==> config.mk <==
export PLATFORM = ihp-sg13g2
export DESIGN_NAME = pwm_duty_update_scheduler
export DESIGN_NICKNAME = d
export VERILOG_FILES = /design/src/rtl/pwm_duty_update_scheduler.sv
export SDC_FILE = /design/constraint.sdc
export NUM_CORES = 1
export LEC_CHECK = 0
export ABC_AREA = 1
export BUFFER_PORTS_ARGS = -buffer_cell sg13g2_buf_2
export CORE_MARGIN = 20
export CORE_UTILIZATION = 54
export CTS_CLUSTER_SIZE = 8
export DETAILED_ROUTE_END_ITERATION = 8
export GPL_TIMING_DRIVEN = 0
export HOLD_SLACK_MARGIN = 0.12
export PLACE_DENSITY = 0.84
export SLEW_MARGIN = 20
export SYNTH_ARGS = -nofsm -noshare
export SYNTH_HDL_FRONTEND = slang
export SYNTH_SLANG_ARGS = --single-unit
==> constraint.sdc <==
create_clock -name clk -period 3.6 [get_ports clk]
set_clock_uncertainty 0.05 [all_clocks]
set_input_delay 0.18 -clock clk [delete_from_list [all_inputs] [get_ports clk]]
set_output_delay 0.18 -clock clk [all_outputs]
set_load 0.1 [all_outputs]
==> src/rtl/pwm_duty_update_scheduler.sv <==
// pwm_duty_update_scheduler
// Round-robin arbiter feeding per-slot shadow registers (duty ch0..2, period)
// that are committed to the PWM core outputs only at period boundaries, or
// on every edge while the core is disabled.
// Optional build macro: PWM_RAMP_EN -- duty slots slew toward their shadow
// target by at most RAMP_STEP per commit instead of jumping.
module pwm_duty_update_scheduler #(
  parameter int                   PWM_WIDTH      = 12,
  parameter int                   NUM_REQ        = 3,
  parameter logic [PWM_WIDTH-1:0] DEFAULT_PERIOD = 12'hFFF,
  parameter int                   RAMP_STEP      = 16
) (
  input  logic                           clk,
  input  logic                           rst,
  input  logic [NUM_REQ-1:0]             req_valid,
  input  logic [2*NUM_REQ-1:0]           req_slot,
  input  logic [PWM_WIDTH*NUM_REQ-1:0]   req_value,
  output logic [NUM_REQ-1:0]             req_ready,
  input  logic                           pwm_enable,
  input  logic                           period_complete,
  output logic [PWM_WIDTH-1:0]           duty_cycle_ch0,
  output logic [PWM_WIDTH-1:0]           duty_cycle_ch1,
  output logic [PWM_WIDTH-1:0]           duty_cycle_ch2,
  output logic [PWM_WIDTH-1:0]           period_value,
  output logic [3:0]                     pending,
  output logic                           commit_pulse
);

  localparam int PTR_W = (NUM_REQ > 1) ? $clog2(NUM_REQ) : 1;
  localparam logic [1:0] PERIOD_SLOT = 2'd3;

  logic [PTR_W-1:0]     rr_ptr;
  logic [PTR_W-1:0]     rr_ptr_nxt;
  logic                 xfer;
  logic [PTR_W-1:0]     grant_idx;
  logic [1:0]           xfer_slot;
  logic [PWM_WIDTH-1:0] xfer_value;

  logic [PWM_WIDTH-1:0] shadow     [4];
  logic [PWM_WIDTH-1:0] active     [4];
  logic [PWM_WIDTH-1:0] active_nxt [4];
  logic [3:0]           pending_q;
  logic [3:0]           pending_nxt;
  logic                 commit_now;
  logic                 commit_any;

`ifdef PWM_RAMP_EN
  // Move cur toward tgt by at most RAMP_STEP, never overshooting.
  function automatic logic [PWM_WIDTH-1:0] ramp_toward(
    input logic [PWM_WIDTH-1:0] cur,
    input logic [PWM_WIDTH-1:0] tgt
  );
    logic [PWM_WIDTH-1:0] step;
    step = PWM_WIDTH'(RAMP_STEP);
    if (tgt > cur)
      ramp_toward = ((tgt - cur) > step) ? cur + step : tgt;
    else
      ramp_toward = ((cur - tgt) > step) ? cur - step : tgt;
  endfunction
`endif

  // Round-robin grant: first valid requester at or after rr_ptr, then wrap.
  always_comb begin
    // NOTE: every combinational output gets a default first so no path leaves it unassigned (no latch).
    req_ready  = '0;
    xfer       = 1'b0;
    grant_idx  = '0;
    xfer_slot  = '0;
    xfer_value = '0;
    if (!rst) begin
      for (int i = 0; i < NUM_REQ; i++) begin
        if (!xfer && req_valid[i] && (i >= int'(rr_ptr))) begin
          xfer       = 1'b1;
          grant_idx  = PTR_W'(i);
          xfer_slot  = req_slot[2*i +: 2];
          xfer_value = req_value[PWM_WIDTH*i +: PWM_WIDTH];
        end
      end
      for (int i = 0; i < NUM_REQ; i++) begin
        if (!xfer && req_valid[i] && (i < int'(rr_ptr))) begin
          xfer       = 1'b1;
          grant_idx  = PTR_W'(i);
          xfer_slot  = req_slot[2*i +: 2];
          xfer_value = req_value[PWM_WIDTH*i +: PWM_WIDTH];
        end
      end
      if (xfer) req_ready[grant_idx] = 1'b1;
    end
  end

  // Pointer advances past the granted requester only when a transfer happens.
  always_comb begin
    rr_ptr_nxt = rr_ptr;
    if (xfer)
      rr_ptr_nxt = (int'(grant_idx) == NUM_REQ - 1) ? '0 : grant_idx + 1'b1;
  end

  // Commit decision per slot; commits read the old shadow, a same-edge
  // transfer re-arms pending for the next boundary.
  always_comb begin
    commit_now = pwm_enable ? period_complete : 1'b1;
    commit_any = commit_now && (|pending_q);
    for (int s = 0; s < 4; s++) begin
      active_nxt[s]  = active[s];
      pending_nxt[s] = pending_q[s];
      if (commit_now && pending_q[s]) begin
`ifdef PWM_RAMP_EN
        if (s == 3) begin
          active_nxt[s]  = shadow[s];
          pending_nxt[s] = 1'b0;
        end else begin
          active_nxt[s]  = ramp_toward(active[s], shadow[s]);
          pending_nxt[s] = (active_nxt[s] != shadow[s]);
        end
`else
        active_nxt[s]  = shadow[s];
        pending_nxt[s] = 1'b0;
`endif
      end
      if (xfer && (xfer_slot == 2'(s))) pending_nxt[s] = 1'b1;
    end
  end

  // State registers: pointer, shadows, active outputs, pending, commit pulse.
  always_ff @(posedge clk or posedge rst) begin
    if (rst) begin
      rr_ptr       <= '0;
      pending_q    <= '0;
      commit_pulse <= 1'b0;
      // NOTE: the shadow array is reset too, so a stale value can never be committed after reset.
      for (int s = 0; s < 4; s++) shadow[s] <= '0;
      for (int s = 0; s < 3; s++) active[s] <= '0;
      active[3]    <= DEFAULT_PERIOD;
    end else begin
      // NOTE: state updates use non-blocking assignments so all flops sample pre-edge values.
      rr_ptr       <= rr_ptr_nxt;
      pending_q    <= pending_nxt;
      commit_pulse <= commit_any;
      for (int s = 0; s < 4; s++) active[s] <= active_nxt[s];
      if (xfer) begin
        // A zero period would stall the core, so it is stored as 1.
        if ((xfer_slot == PERIOD_SLOT) && (xfer_value == '0))
          shadow[xfer_slot] <= PWM_WIDTH'(1);
        else
          shadow[xfer_slot] <= xfer_value;
      end
    end
  end

  assign duty_cycle_ch0 = active[0];
  assign duty_cycle_ch1 = active[1];
  assign duty_cycle_ch2 = active[2];
  assign period_value   = active[3];
  assign pending        = pending_q;

endmodule
== After elaboration in Yosys (flattened, before gate mapping) ==
Index checks and enable logic that the tools add are counted.

* Output and inout bits: 56
* Bits of input ports: 49
* Register bits after elaboration: 103

* Bitwise operators: 4
* Reductions and logical operators: 35
* Equal/unequal tests: 4
* $add $sub $neg: 1
* Magnitude comparators: 10
* Mux-type cells: 52

{| class="wikitable"
|+ Operator list
! kind !! number
|-
| 12-bit 2-to-1 mux || 8
|-
| 48-bit bitwise mux || 1
|-
| 48-bit 2-to-1 mux || 1
|-
| 44-bit bitwise AND || 1
|-
| 44-bit NOT || 1
|-
| 2-bit 2-to-1 mux || 14
|-
| 12-bit demux with 2-bit select || 1
|-
| 1-bit 2-to-1 mux || 24
|-
| 1-bit logical AND || 23
|-
| 12-bit zero test || 1
|-
| 2-bit nonzero test || 4
|-
| 2-bit equality test (second input constant) || 3
|-
| 3-bit 2-to-1 mux || 2
|-
| 1-bit zero test || 5
|-
| 1-bit by 2-bit greater-or-equal comparator with 1-bit output (first input constant) || 2
|-
| 1-bit by 2-bit < comparator with 1-bit output (first input constant) || 2
|-
| 4-bit OR || 1
|-
| 4-bit OR reduction || 1
|-
| 3-bit greater-or-equal comparator (second input constant) || 1
|-
| 2-bit by 3-bit < comparator with 1-bit output (second input constant) || 1
|-
| 3-bit by 1-bit < comparator with 1-bit output (second input constant) || 1
|-
| 2-bit NOT with 3-bit output || 1
|-
| 2-bit by 1-bit adder with 2-bit output (second input constant) || 1
|-
| 1-bit demux with 2-bit select || 1
|-
| 5 further kinds || 5
|}

== Longest topological paths before layout ==
Gate-level depths: netlist of run 1.

* Word-level depth: 37
* Gate-level depth with buffers: 16
* Depth with buffers taken out: 15

== Worst setup path before layout of run 1 ==
No wires, ideal clock.

* Path type: input to register
* From: in rst
* To: reg rr_ptr[0]
* Library setup time: 0.130 ns
* Buffers on the path: 0
* Data arrival time: 3.410 ns
* Stages on the path: 4
* Slack: 0.011 ns
* Cells stage by stage: inv_1 -> o21ai_1 -> nor3_1 -> a21o_1

* Longest elaborated chain between the ends: 3
* Elaborated cells on any way between the ends: 5
* Classes of those cells: add/sub (1); eq/ne (1); mux (3)

{| class="wikitable"
|+ RTL lines
! element !! line !! text
|-
| start: declaration || 14 || <nowiki>input logic rst,</nowiki>
|-
| 2-bit 2-to-1 mux || 70 || <nowiki>if (!rst) begin</nowiki>
|-
| 2-bit by 1-bit adder with 2-bit output / 2-bit equality test (equally long branches) || 95 || <nowiki>rr_ptr_nxt = (int'(grant_idx) == NUM_REQ - 1) ? '0 : grant_idx + 1'b1;</nowiki>
|-
| 2-bit 2-to-1 mux || 95 ||
|-
| end signal: assignment || 136 || <nowiki>rr_ptr <= rr_ptr_nxt;</nowiki>
|-
| end: declaration || 32 || <nowiki>logic [PTR_W-1:0] rr_ptr;</nowiki>
|}

Several ways; a longest one is shown, not always the timed one.
A chain may end at the register's enable or synchronous reset.

== Final worst setup path of run 1 ==
* From: reg rr_ptr[1]
* To: reg shadow[42] in the netlist's numbering

* Longest elaborated chain between the ends: 37
* Elaborated cells on any way between the ends: 62
* Classes of those cells: order compare (8); eq/ne (1); mux (31); bitwise (3); reduce/logical (19)

{| class="wikitable"
|+ RTL lines
! element !! line !! text
|-
| 1-bit by 2-bit greater-or-equal comparator with 1-bit output || 72 || <nowiki>if (!xfer && req_valid[i] && (i >= int'(rr_ptr))) begin</nowiki>
|-
| 1-bit logical AND || 72 ||
|-
| 1-bit 2-to-1 mux || 72 ||
|-
| 1-bit 2-to-1 mux || 70 ||
|-
| 1-bit zero test || 72 ||
|-
| 1-bit logical AND (2 in a row) || 72 ||
|-
| 1-bit 2-to-1 mux || 72 ||
|-
| 1-bit 2-to-1 mux || 70 ||
|-
| [20 not listed] || n/a ||
|-
| 2-bit NOT with 3-bit output (not written as such) || 143, 145 ||
|-
| 3-bit greater-or-equal comparator (not written as such) / 3-bit by 1-bit < comparator with 1-bit output (equally long branches) || 143, 145 ||
|-
| 1-bit logical AND (not written as such) || 143, 145 ||
|-
| 12-bit 2-to-1 mux (not written as such) || 143, 145 ||
|-
| 12-bit demux with 2-bit select || 143, 145 ||
|-
| 44-bit NOT (no source line) || n/a ||
|-
| 44-bit bitwise AND (no source line) || n/a ||
|-
| 48-bit 2-to-1 mux || 142 || <nowiki>if ((xfer_slot == PERIOD_SLOT) && (xfer_value == '0))</nowiki>
|-
| end signal: indexed assignment || 145 || <nowiki>shadow[xfer_slot] <= xfer_value;</nowiki>
|-
| end: declaration || 39 || <nowiki>logic [PWM_WIDTH-1:0] shadow [4];</nowiki>
|}

Several ways; a longest one is shown, not always the timed one. The select of a mux whose other input is x is not followed.

==> results of run 1 <==
-- area by class of cell --
type                    count  area share [%]
inverters                  55            3.04
plain buffers              19            2.12
repair buffers            150            13.4
multi-input cells         287            27.2
clock inverters             9           0.485
flip-flops and latches    103            50.0
clock buffers              17            3.88
-- Yosys cell counts (2+ instances only) --
cell | number | share of area (%)
nor2_1 | 44 | 3.8
a21oi_1 | 45 | 4.9
inv_1 | 53 | 3.5
buf_2 | 4 | 0.44
a22oi_1 | 4 | 0.52
nand3_1 | 16 | 1.7
nor3_1 | 3 | 0.33
nor2b_1 | 9 | 0.98
dfrbpq_1 | 103 | 61
a21o_1 | 3 | 0.46
and2_1 | 2 | 0.22
buf_8 | 2 | 0.57
buf_1 | 8 | 0.70
buf_4 | 5 | 0.87
nand4_1 | 3 | 0.39
o21ai_1 | 45 | 4.9
nand2_2 | 15 | 2.0
mux2_1 | 29 | 6.3
nand2_1 | 63 | 5.5
nor2_2 | 4 | 0.52
-- cells in the final DEF (no fill, tap or decap) --
master	n
inv_1	62
nor3_2	1
nand2_1	63
nor2b_1	9
buf_4	6
a22oi_1	4
a21o_1	3
and2_1	2
nor2_2	4
dlygate4sd3_1	8
nor2_1	44
buf_2	108
o21ai_1	45
a21oi_1	45
inv_4	1
nor3_1	3
buf_1	46
nand2_2	15
buf_8	18
a21oi_2	1
mux2_1	29
nand3_1	16
dfrbpq_1	103
inv_2	1
nand4_1	3
-- final timing paths --
check / to / depth (start not counted) / from / slack, ns
hold / removal: commit_pulse / 3 / pwm_enable / 0.14
min in group asynchronous: shadow[41] / 4 / rst / 0.56
setup reg to reg: shadow[42] / 13 / rr_ptr[1] / 1.58
setup / recovery: shadow[42] / 13 / rr_ptr[1] / 1.58
hold reg to reg: period_value[1] / 1 / shadow[1] / 0.23
max in group asynchronous: duty_cycle_ch2[10] / 7 / rst / 2.16
-- critical path: stages (launching register included) --
cell	delay, ns
dfrbpq_1	0.23
nor2_2	0.10
a21oi_2	0.08
nand3_1	0.05
buf_4	0.10
buf_1	0.17
nand2_2	0.12
a22oi_1	0.14
nand2_2	0.10
nor3_2	0.27
buf_8	0.16
buf_1	0.19
nand2_2	0.07
o21ai_1	0.05
-- flip-flops by register name (all words and copies together) (netlist names) --
signal          cells
duty_cycle_ch1     12
duty_cycle_ch2     12
shadow             48
commit_pulse        1
period_value       12
duty_cycle_ch0     12
pending             4
rr_ptr              2
-- power groups by stage --
stage	Sequential [mW]	Combinational (mW)	Clock (mW)
floorplan	3.05	0.693	0
global placement	2.42	1.69	0
detailed placement	2.43	1.74	0
CTS	2.41	1.76	0.622
global route	2.45	1.84	0.656
finish	2.41	1.75	0.611
-- cells by family (layout without fill, tap and decap cells) --
| logic type | count (synthesis) | in the layout |
|---|---|---|
| buf+inv | 74 | 250 |
| flops | 103 | 103 |
| compound gates | 98 | 98 |
| mux | 29 | 29 |
| simple gates | 160 | 160 |
-- routing by layer --
layer / part of all wire, % / up-vias / wire length [µm]
Metal3: 47 / 92 / 8220
Metal1: - / 1945 / -
Metal2: 49 / 1757 / 8550
Metal5: 0 / - / 0
Metal4: 3.1 / 0 / 539
-- through the flow --
| step | worst slack, ns | hold WS [ns] | power, mW | instances |
|---|---|---|---|---|
| after floorplan | 0.0105 | 0.197 | 3.75 | 464 |
| after global placement | -0.00501 | 0.208 | 4.11 | 568 |
| after detailed placement | 1.61 | 0.210 | 4.17 | 606 |
| after CTS | 1.60 | 0.122 | 4.79 | 640 |
| after global routing | 1.42 | 0.122 | 4.94 | 640 |
| final | 1.58 | 0.136 | 4.77 | 640 |
==> impl_summary.txt, run 1 <==
----------------------------------------------------
[Outcome]
  Run status ... finished, violations left
  Violated checks ... fanout limit

[Die]
  Height of the die ... 164 µm
  Top-Level Pins ... 105
  Tapcells inserted ... 0
  Site row count ... 32
  Full die area ... 0.0269 mm²
  Initial Util ... 55.5%
  Die outline width ... roughly 160 µm
  Total core area ... between 0.01 and 0.015 mm²

[Clock network]
  Source-to-sink clock delay at the later pin of the worst-skew pair ... 0.33 ns
  Setup Fix Bufs, Post-CTS ... 0
  Bufs on Longest Clock Path ... 2
  CTS tree ... built
  Post-cts repair resize count ... 0
  Clk root buf ... buf_4
  Total CTS buffers ... 17
  Number of sinks driven by the clock tree ... 103
  Deepest level of the CTS H-tree ... 4
  Count of hold-fix buffers inserted at cts ... 8
  Clock edge transition at the registers on the reported setup and hold paths ... roughly 0.040 ns

[Power]
  Seq pwr share ... roughly 51%
  Peak ir drop on the vdd network ... 14.2 mV
  Internal power ... roughly 3.0 mW
  Power density relative to cell area ... 472 mW/mm²
  Proportion of power drawn by the clock network ... about an eighth
  Switching power of the nets ... 1.75 mW
  Logic pwr share ... between 30% and 40%
  Leakage ... 374 nW
  Fraction of power spent switching nets ... 36.8%

[Cells and area]
  Sequential cell area ... 0.00505 mm²
  Layout cell share with drive strength beyond 1 ... approximately 24%
  Area growth from synthesis to final layout ... 21.6%
  Area used by multi-input combinational logic ... 0.00274 mm²
  Fin util ... 67.4%
  Count of nets after finishing ... 682
  Count of antenna diodes in the layout ... 0
  Number of filler instances in the final layout ... 703
  Final standard cell area without fillers ... just over 0.01 mm²

[Global route]
  Via count of the first global-routing pass ... 4,005
  Metal4 capacity usage during global routing ... 0%
  Remaining Overflow, GRT ... 0
  Busiest metal layer after global routing ... Metal2
  Metal3 routing resource usage after global routing ... ~15%
  Largest net degree at the start of global routing ... 17
  GR Util Metal2 ... 20.7%
  GRT Resource Usage Total ... 8.69%
  Initial antenna violation count ... 0
  First-pass GRT wire length ... 26,100 µm

[Logic synthesis]
  Synth Area per Inst ... 17.9 µm²
  Combinational family with the most area after synthesis ... simple AND/OR/NAND/NOR gates
  Yosys Warn Count ... 1
  Mux contribution to synthesized area ... 6.33%
  Number of distinct library cells after synthesis ... 24
  Netlist area before placement ... a little over 0.008 mm²
  Parity-gate share of the synthesized area counting xor and xnor cells ... 0%
  #FFs+latches synth ... 103
  Prevailing post-synth register cell ... dfrbpq_1
  Proportion of synthesized chip area in sequential cells ... around 60%
  Post-synthesis compound-gate area fraction ... between 10% and 20%
  Net Count, Synth ... 513
  Simple-Gate Fraction of Synth Area ... 15.7%
  Synthesized netlist cell count ... approximately 460

[STA]
  Unrepaired setup endpoints after global routing ... false
  Pins over their slew limit ... 0
  Final setup violation count ... 0
  Fin crit period ... 2.02 ns
  Post-route clock period utilization ... 56.0%
  Sum of negative setup slack ... 0 ns
  Max-fanout violation count ... 1
  Transition time of the tightest slew-check pin ... 0.319 ns
  Number of hold violations in the final report ... 0
  Maximum achievable frequency ... 0.496 GHz
  Relative slew slack ... 87.3%

[Route]
  Routed wirelength normalized by instance count ... around 27 µm
  Overall via count from detail_route ... 3,794
  Drt total wl ... 17,300 µm
  Drc violations ... 0
  Detailed-route vias per instance ... 5.93
  1st-iter DRT viols ... 171
  Detailed-router iteration count before antenna repair ... 4
  Detail Route Antenna Nets ... 0

[Placed design]
  Placer Congestion ... 0.612
  Post-placement cell area ... ~0.0095 mm²
  Half-perimeter wire length after placement ... 13,700 µm
  PortBufs ... 104

[Critical path]
  Capturing element type of the critical path ... flip-flop
  Critical path type ... flip-flop to flip-flop
  Highest fanout seen on the critical path ... 8
  Type of origin of the critical path ... flip-flop
  Endpoint required time on the critical path ... roughly 3.8 ns
  Crit path DAT ... 2.16 ns

[Min path]
  Worst hold path class ... input port to flip-flop

[Flow run]
  Count of maximum capacitance violations ... 0

----------------------------------------------------
Note: power is estimated with default switching activity, not from simulation.
==> run 2, diff against run 1 <==
--- a/config.mk
+++ b/config.mk
@@ -8,12 +8,12 @@
 export ABC_AREA = 1
 export BUFFER_PORTS_ARGS = -buffer_cell sg13g2_buf_2
 export CORE_MARGIN = 20
-export CORE_UTILIZATION = 54
+export CORE_UTILIZATION = 49
 export CTS_CLUSTER_SIZE = 8
 export DETAILED_ROUTE_END_ITERATION = 8
 export GPL_TIMING_DRIVEN = 0
 export HOLD_SLACK_MARGIN = 0.12
-export PLACE_DENSITY = 0.84
+export PLACE_DENSITY = 0.8
 export SLEW_MARGIN = 20
 export SYNTH_ARGS = -nofsm -noshare
 export SYNTH_HDL_FRONTEND = slang
==> constraint.sdc (replaced) <==
create_clock -name clk -period 1.6 [get_ports clk]
set_clock_uncertainty 0.05 [all_clocks]
set_input_delay 0.08 -clock clk [delete_from_list [all_inputs] [get_ports clk]]
set_output_delay 0.08 -clock clk [all_outputs]
set_load 0.1 [all_outputs]
==> impl_summary.txt, run 2 (same netlist as run 1, synthesis figures left out) <==
----------------------------------------------------
[Die]
  Initial Util ... 51.4%
  Tapcells inserted ... 0
  Full die area ... approximately 0.029 mm²
  Top-Level Pins ... 105
  Total core area ... 0.0162 mm²
  Site row count ... 33
  Height of the die ... 170 µm
  Die outline width ... about 170 µm

[Placed design]
  Post-placement cell area ... 0.00955 mm²
  Placer Congestion ... between 0.6 and 0.7
  Number of placed cells counting well taps ... 606
  PortBufs ... 104
  Half-perimeter wire length after placement ... 13,800 µm

[Critical path]
  Crit path DAT ... around 1.9 ns
  Critical path's most frequent cell ... buf_1
  Ordered list of cells on the worst path ... nor2_2 > a21oi_2 > nand4_1 > nand2_2 > buf_1 > nand3_1 > nand2_2 > buf_1 > nor3_2 > buf_2 > buf_8 > buf_16 > buf_1 > a21oi_2
  R2r endpoint ... shadow[41]
  Highest fanout seen on the critical path ... 7
  Type of origin of the critical path ... flip-flop
  Endpoint required time on the critical path ... 1.77 ns
  Capturing element type of the critical path ... flip-flop
  Slowest stage delay, CP ... 0.23 ns
  Slowest cell on the critical path ... dfrbpq_2
  Worst-case register-to-register setup slack ... -0.12 ns
  Worst R2R Path Depth ... 14
  Reg-to-Reg Start ... rr_ptr[1]
  Critical path type ... flip-flop to flip-flop

[Clock network]
  Bufs on Longest Clock Path ... 2
  Deepest level of the CTS H-tree ... 4
  Source-to-sink clock delay at the later pin of the worst-skew pair ... 0.34 ns
  Clk root buf ... buf_4
  Clock edge transition at the registers on the reported setup and hold paths ... 0.04 ns
  CTS tree ... built
  Number of sinks driven by the clock tree ... 103
  Total CTS buffers ... 17

[Power]
  Peak ir drop on the vdd network ... between 10 and 15 mV
  Leakage ... ~400 nW
  Power density relative to cell area ... 969 mW/mm²
  Total power after layout ... 11.2 mW

[Global route]
  Initial antenna violation count ... 0
  Largest net degree at the start of global routing ... 17
  Via count of the first global-routing pass ... 4,256
  First-pass GRT wire length ... 29,600 µm
  Remaining Overflow, GRT ... 0
  GRT Resource Usage Total ... a little under a tenth

[STA]
  Final setup violation count ... 44
  Transition time of the tightest slew-check pin ... 0.349 ns
  Minimum setup slack in the final design ... -0.124 ns
  Relative slew slack ... between 80% and 90%
  Number of hold violations in the final report ... 0
  Maximum achievable frequency ... 0.580 GHz
  Post-route worst hold slack ... 0.133 ns
  Pins over their slew limit ... 0
  Max-fanout violation count ... 1
  Sum of negative setup slack ... -2.52 ns
  Unrepaired setup endpoints after global routing ... true
  Post-route clock period utilization ... 108%
  Fin crit period ... 1.72 ns

[Cells and area]
  Leading cell types in the layout, fill and taps excluded ... buf_2, dfrbpq_1, buf_1
  Count of nets after finishing ... 753
  Area growth from synthesis to final layout ... 38.5%
  Area used by multi-input combinational logic ... about 0.0029 mm²
  Biggest register ... shadow
  Most common cell after layout, fill and taps aside ... buf_2
  Sequential cell area ... between 0.005 and 0.006 mm²
  Flip-flop count of the largest register, all copies and words added ... 48
  Layout cell share with drive strength beyond 1 ... 30.0%
  Final standard cell area without fillers ... 0.0115 mm²
  Number of standard cells in the layout, taps in and fillers out ... 711
  Count of antenna diodes in the layout ... 0
  Number of filler instances in the final layout ... 655

[Flow run]
  Count of maximum capacitance violations ... 0

[Route]
  Overall via count from detail_route ... 4,345
  Drc violations ... 0
  Detailed-route vias per instance ... 6.11
  Detail Route Antenna Nets ... 0
  Routed wirelength normalized by instance count ... around 30 µm
  1st-iter DRT viols ... 352
  Detailed-router iteration count before antenna repair ... 4
  Drt total wl ... 21,100 µm

[Min path]
  Worst hold stages ... 6
  Worst hold path class ... input port to flip-flop
  Hold Path End ... shadow[24]
  Start point of the worst hold path ... req_valid[2]

[Outcome]
  Violated checks ... fanout limit, setup timing
  Run status ... finished, violations left

----------------------------------------------------
[run 2: metal layers]
metal	GRT usage [%]	up-vias	wire length [µm]
Metal2	23.7	2028	10900
Metal1	-	2090	-
Metal3	14.0	224	8610
Metal4	0.207	3	1500
Metal5	0	-	45
[run 2: final cells by class]
class	instances	area share [%]
Timing Repair Buffer	223	22.3
Sequential cell	103	43.9
Inverter	55	2.79
Clock inverter	9	0.426
Clock buffer	17	3.41
Multi-Input combinational cell	287	25.1
Buffer	17	2.11
[run 2: worst max-delay path, delay by kind of cell (launching register included)]
kind | cells | cell delay (ns)
AND/OR/NAND/NOR | 6 | 0.64
buffers and inverters | 6 | 0.51
flip-flops | 1 | 0.23
AO/OA/AOI/OAI | 2 | 0.16
[run 2: power by group]
group	internal (mW)	switching, mW
Clock	0.772	0.623
Sequential	5.03	0.395
Combinational	1.23	3.10
[run 2: metrics by stage]
step	setup WS [ns]	util [%]
final	-0.124	71.2
after global routing	-0.239	71.2
after CTS	0.000279	66.6
after detailed placement	-0.463	59.0
after global placement	-0.199	57.3
after floorplan	-0.0422	-
[run 2: timing repair]
item | in CTS | in global routing
endpoints found under the setup margin | 55 | 51
setup buffers | 22 | 28
hold endpoints to repair | 48 | 3
hold buffers | 34 | 3
pin swaps | 8 | 39
resized for setup | 25 | 72
[run 2: how the worst max path moves through the flow]
stage / startpoint / endpoint / depth (start not counted)
after floorplan: rst / rr_ptr[0] / 4
after global placement: rst / shadow[47] / 7
after detailed placement: rr_ptr[1] / shadow[47] / 13
after CTS: rr_ptr[1] / shadow[26] / 16
after global routing: rr_ptr[1] / shadow[0] / 14
final: rr_ptr[1] / shadow[41] / 14
==> run 3, diff against run 2 <==
--- a/config.mk
+++ b/config.mk
@@ -11,7 +11,6 @@
 export CORE_UTILIZATION = 49
 export CTS_CLUSTER_SIZE = 8
 export DETAILED_ROUTE_END_ITERATION = 8
-export GPL_TIMING_DRIVEN = 0
 export HOLD_SLACK_MARGIN = 0.12
 export PLACE_DENSITY = 0.8
 export SLEW_MARGIN = 20
==> impl_summary.txt, run 3 (same netlist as run 1, synthesis figures left out) <==
----------------------------------------------------
[Power]
  Power density relative to cell area ... roughly 1000 mW/mm²
  Leakage ... about 430 nW
  Switching power of the nets ... 3.92 mW
  Peak ir drop on the vdd network ... 10.6 mV
  Fraction of power spent switching nets ... 36.5%
  Seq pwr share ... approximately 50%
  Logic pwr share ... 36.8%
  Internal power ... between 6 and 7 mW
  Proportion of power drawn by the clock network ... between 10% and 20%

[STA]
  Unrepaired setup endpoints after global routing ... true
  Relative slew slack ... 86.1%
  Number of hold violations in the final report ... 0
  Pins over their slew limit ... 0
  Post-route clock period utilization ... 99.7%
  Transition time of the tightest slew-check pin ... 0.349 ns
  Max-fanout violation count ... 1
  Minimum setup slack in the final design ... about 0.0049 ns
  Final setup violation count ... 0
  Fin crit period ... 1.60 ns
  Maximum achievable frequency ... 0.627 GHz

[Placed design]
  PortBufs ... 104
  Placer Congestion ... a little over 0.6
  Post-placement cell area ... 0.00950 mm²
  Half-perimeter wire length after placement ... 13,100 µm
  Setup slack at placement ... 0.0459 ns

[Global route]
  GRT Resource Usage Total ... around 8.3%
  First-pass GRT wire length ... 26,600 µm
  Via count of the first global-routing pass ... 3,889
  Initial antenna violation count ... 0
  Remaining Overflow, GRT ... 0
  Largest net degree at the start of global routing ... 17

[Cells and area]
  Count of antenna diodes in the layout ... 0
  Count of nets after finishing ... 703
  Area growth from synthesis to final layout ... 26.6%
  Leading cell types in the layout, fill and taps excluded ... buf_2, dfrbpq_1, nand2_1
  Biggest register ... shadow
  Layout cell share with drive strength beyond 1 ... between 20% and 30%
  Flip-flop count of the largest register, all copies and words added ... between 40 and 50
  Sequential cell area ... roughly 0.0050 mm²
  Final standard cell area without fillers ... 0.0105 mm²
  Number of filler instances in the final layout ... between 700 and 800
  Fin util ... 65.1%
  Area used by multi-input combinational logic ... ~0.0028 mm²
  Most common cell after layout, fill and taps aside ... buf_2

[Die]
  Die outline width ... 170 µm
  Total core area ... around 0.016 mm²
  Tapcells inserted ... 0
  Height of the die ... 170 µm
  Site row count ... 33
  Full die area ... 0.0290 mm²
  Initial Util ... 51.4%
  Top-Level Pins ... 105

[Critical path]
  Worst-case register-to-register setup slack ... 0.03 ns
  Timing endpoint of the critical path ... req_ready[0]
  Endpoint required time on the critical path ... 1.47 ns
  Kind of cell adding the most delay to the critical path ... buffers and inverters
  Crit path depth ... 8
  Type of origin of the critical path ... flip-flop
  Critical path's most frequent cell ... buf_2
  Launching instance or port of the critical path ... rr_ptr[1]
  Reg-to-Reg Start ... rr_ptr[1]
  Slowest stage delay, CP ... approximately 0.22 ns
  Worst R2R Path Depth ... 10
  Critical path type ... flip-flop to output port
  Crit path DAT ... approximately 1.5 ns
  Highest fanout seen on the critical path ... 5
  Slowest cell on the critical path ... dfrbpq_2
  Critical path buffer and inverter count ... 3
  Capturing element type of the critical path ... output port
  R2r endpoint ... shadow[24]
  Ordered list of cells on the worst path ... nor2_2 > a21oi_2 > nand4_1 > buf_2 > o21ai_1 > buf_2 > nor3_2 > buf_8

[Route]
  Drc violations ... 0
  Detailed-route vias per instance ... 5.84
  Metal4 WL post-DR ... roughly 460 µm
  Total length of routed Metal3 wires ... between 7000 and 8000 µm
  1st-iter DRT viols ... 194
  Overall via count from detail_route ... 3,858
  Detail Route Antenna Nets ... 0
  Drt total wl ... 17,600 µm
  Detailed-routing wirelength on Metal2 ... 9230 µm
  Highest routed metal layer ... Metal4
  Routed wirelength normalized by instance count ... 26.6 µm
  Detailed-router iteration count before antenna repair ... 4

[Min path]
  Start point of the worst hold path ... req_slot[5]
  Worst hold path class ... input port to flip-flop

[Flow run]
  Count of maximum capacitance violations ... 0

[Clock network]
  Clk root buf ... buf_4
  Clock edge transition at the registers on the reported setup and hold paths ... around 0.040 ns
  Bufs on Longest Clock Path ... 2
  CTS tree ... built
  Number of sinks driven by the clock tree ... between 100 and 150
  Deepest level of the CTS H-tree ... 4
  Total CTS buffers ... 17
  Source-to-sink clock delay at the later pin of the worst-skew pair ... around 0.34 ns

[Outcome]
  Run status ... finished, violations left
  Violated checks ... fanout limit

----------------------------------------------------
==> run 3: cell types whose count changed in the layout (fill, tap and decap cells not counted), moves of 3 or more <==
| cell | change |
|---|---|
| buf_2 | +3 |
| nand2_1 | +11 |
| buf_8 | -10 |
| nor2_2 | -6 |
| dlygate4sd3_1 | -9 |
| buf_1 | -25 |
| nand2_2 | -11 |
| nor2_1 | +6 |
| a21oi_2 | -5 |
| buf_16 | -7 |
| a21oi_1 | +5 |
==> run 3: power by group through the flow <==
stage | clock (mW) | sequential [mW] | combinational [mW]
floorplan | 0 | 6.85 | 1.56
global placement | 0 | 5.43 | 3.83
detailed placement | 0 | 5.46 | 3.88
CTS | 1.40 | 5.43 | 3.96
global route | 1.50 | 5.50 | 4.18
finish | 1.38 | 5.41 | 3.95
==> run 3: layout make-up <==
cell class	count	area share, %
clock buffers	17	3.72
clock inverters	9	0.466
inverters	55	2.98
multi-input cells	287	26.5
flip-flops and latches	103	48.0
repair buffers	190	18.3
==> run 3: stage by stage <==
step	hold WS [ns]	TNS, ns	instances	power (mW)
6_report	0.121	0	661	10.8
5_1_grt	0.130	-0.561	661	11.2
3_5_place_dp	0.216	0	602	9.35
4_1_cts	0.123	0	656	10.8
2_1_floorplan	0.185	-0.0422	464	8.41
3_3_place_gp	0.206	0	602	9.26
==> run 3: layer usage <==
metal / track usage [%] / vias up
Metal1: - / 1983
Metal2: 21.1 / 1794
Metal3: 12.8 / 81
Metal4: 0.159 / 0
Metal5: 0 / -
==> run 3: worst min path at each step <==
stage	endpoint	slack, ns	depth (start not counted)
floorplan	commit_pulse	0.18	2
global placement	period_value[6]	0.21	1
detailed placement	period_value[10]	0.22	1
CTS	shadow[24]	0.12	5
global route	shadow[24]	0.13	5
finish	shadow[12]	0.12	7
==> run 3: repair_timing <==
action | 4_1_cts | 5_1_grt
gates resized for setup | 3 | 21
endpoints found under the setup margin | 2 | 27
endpoints found under the hold margin | 46 | 0
hold buffers | 28 | 0
pin swaps | 0 | 7
setup buffers | 0 | 5
==> run 3: worst reg2reg max path: stages (launching register included) <==
cell and delay (ns):
dfrbpq_2 0.22, nor2_2 0.06, a21oi_2 0.08, nand4_1 0.21, nand2_2 0.12, nand3_1 0.11, nand2_2 0.07, inv_2 0.05
dlygate4sd3_1 0.38, nand3_1 0.05, o21ai_1 0.05
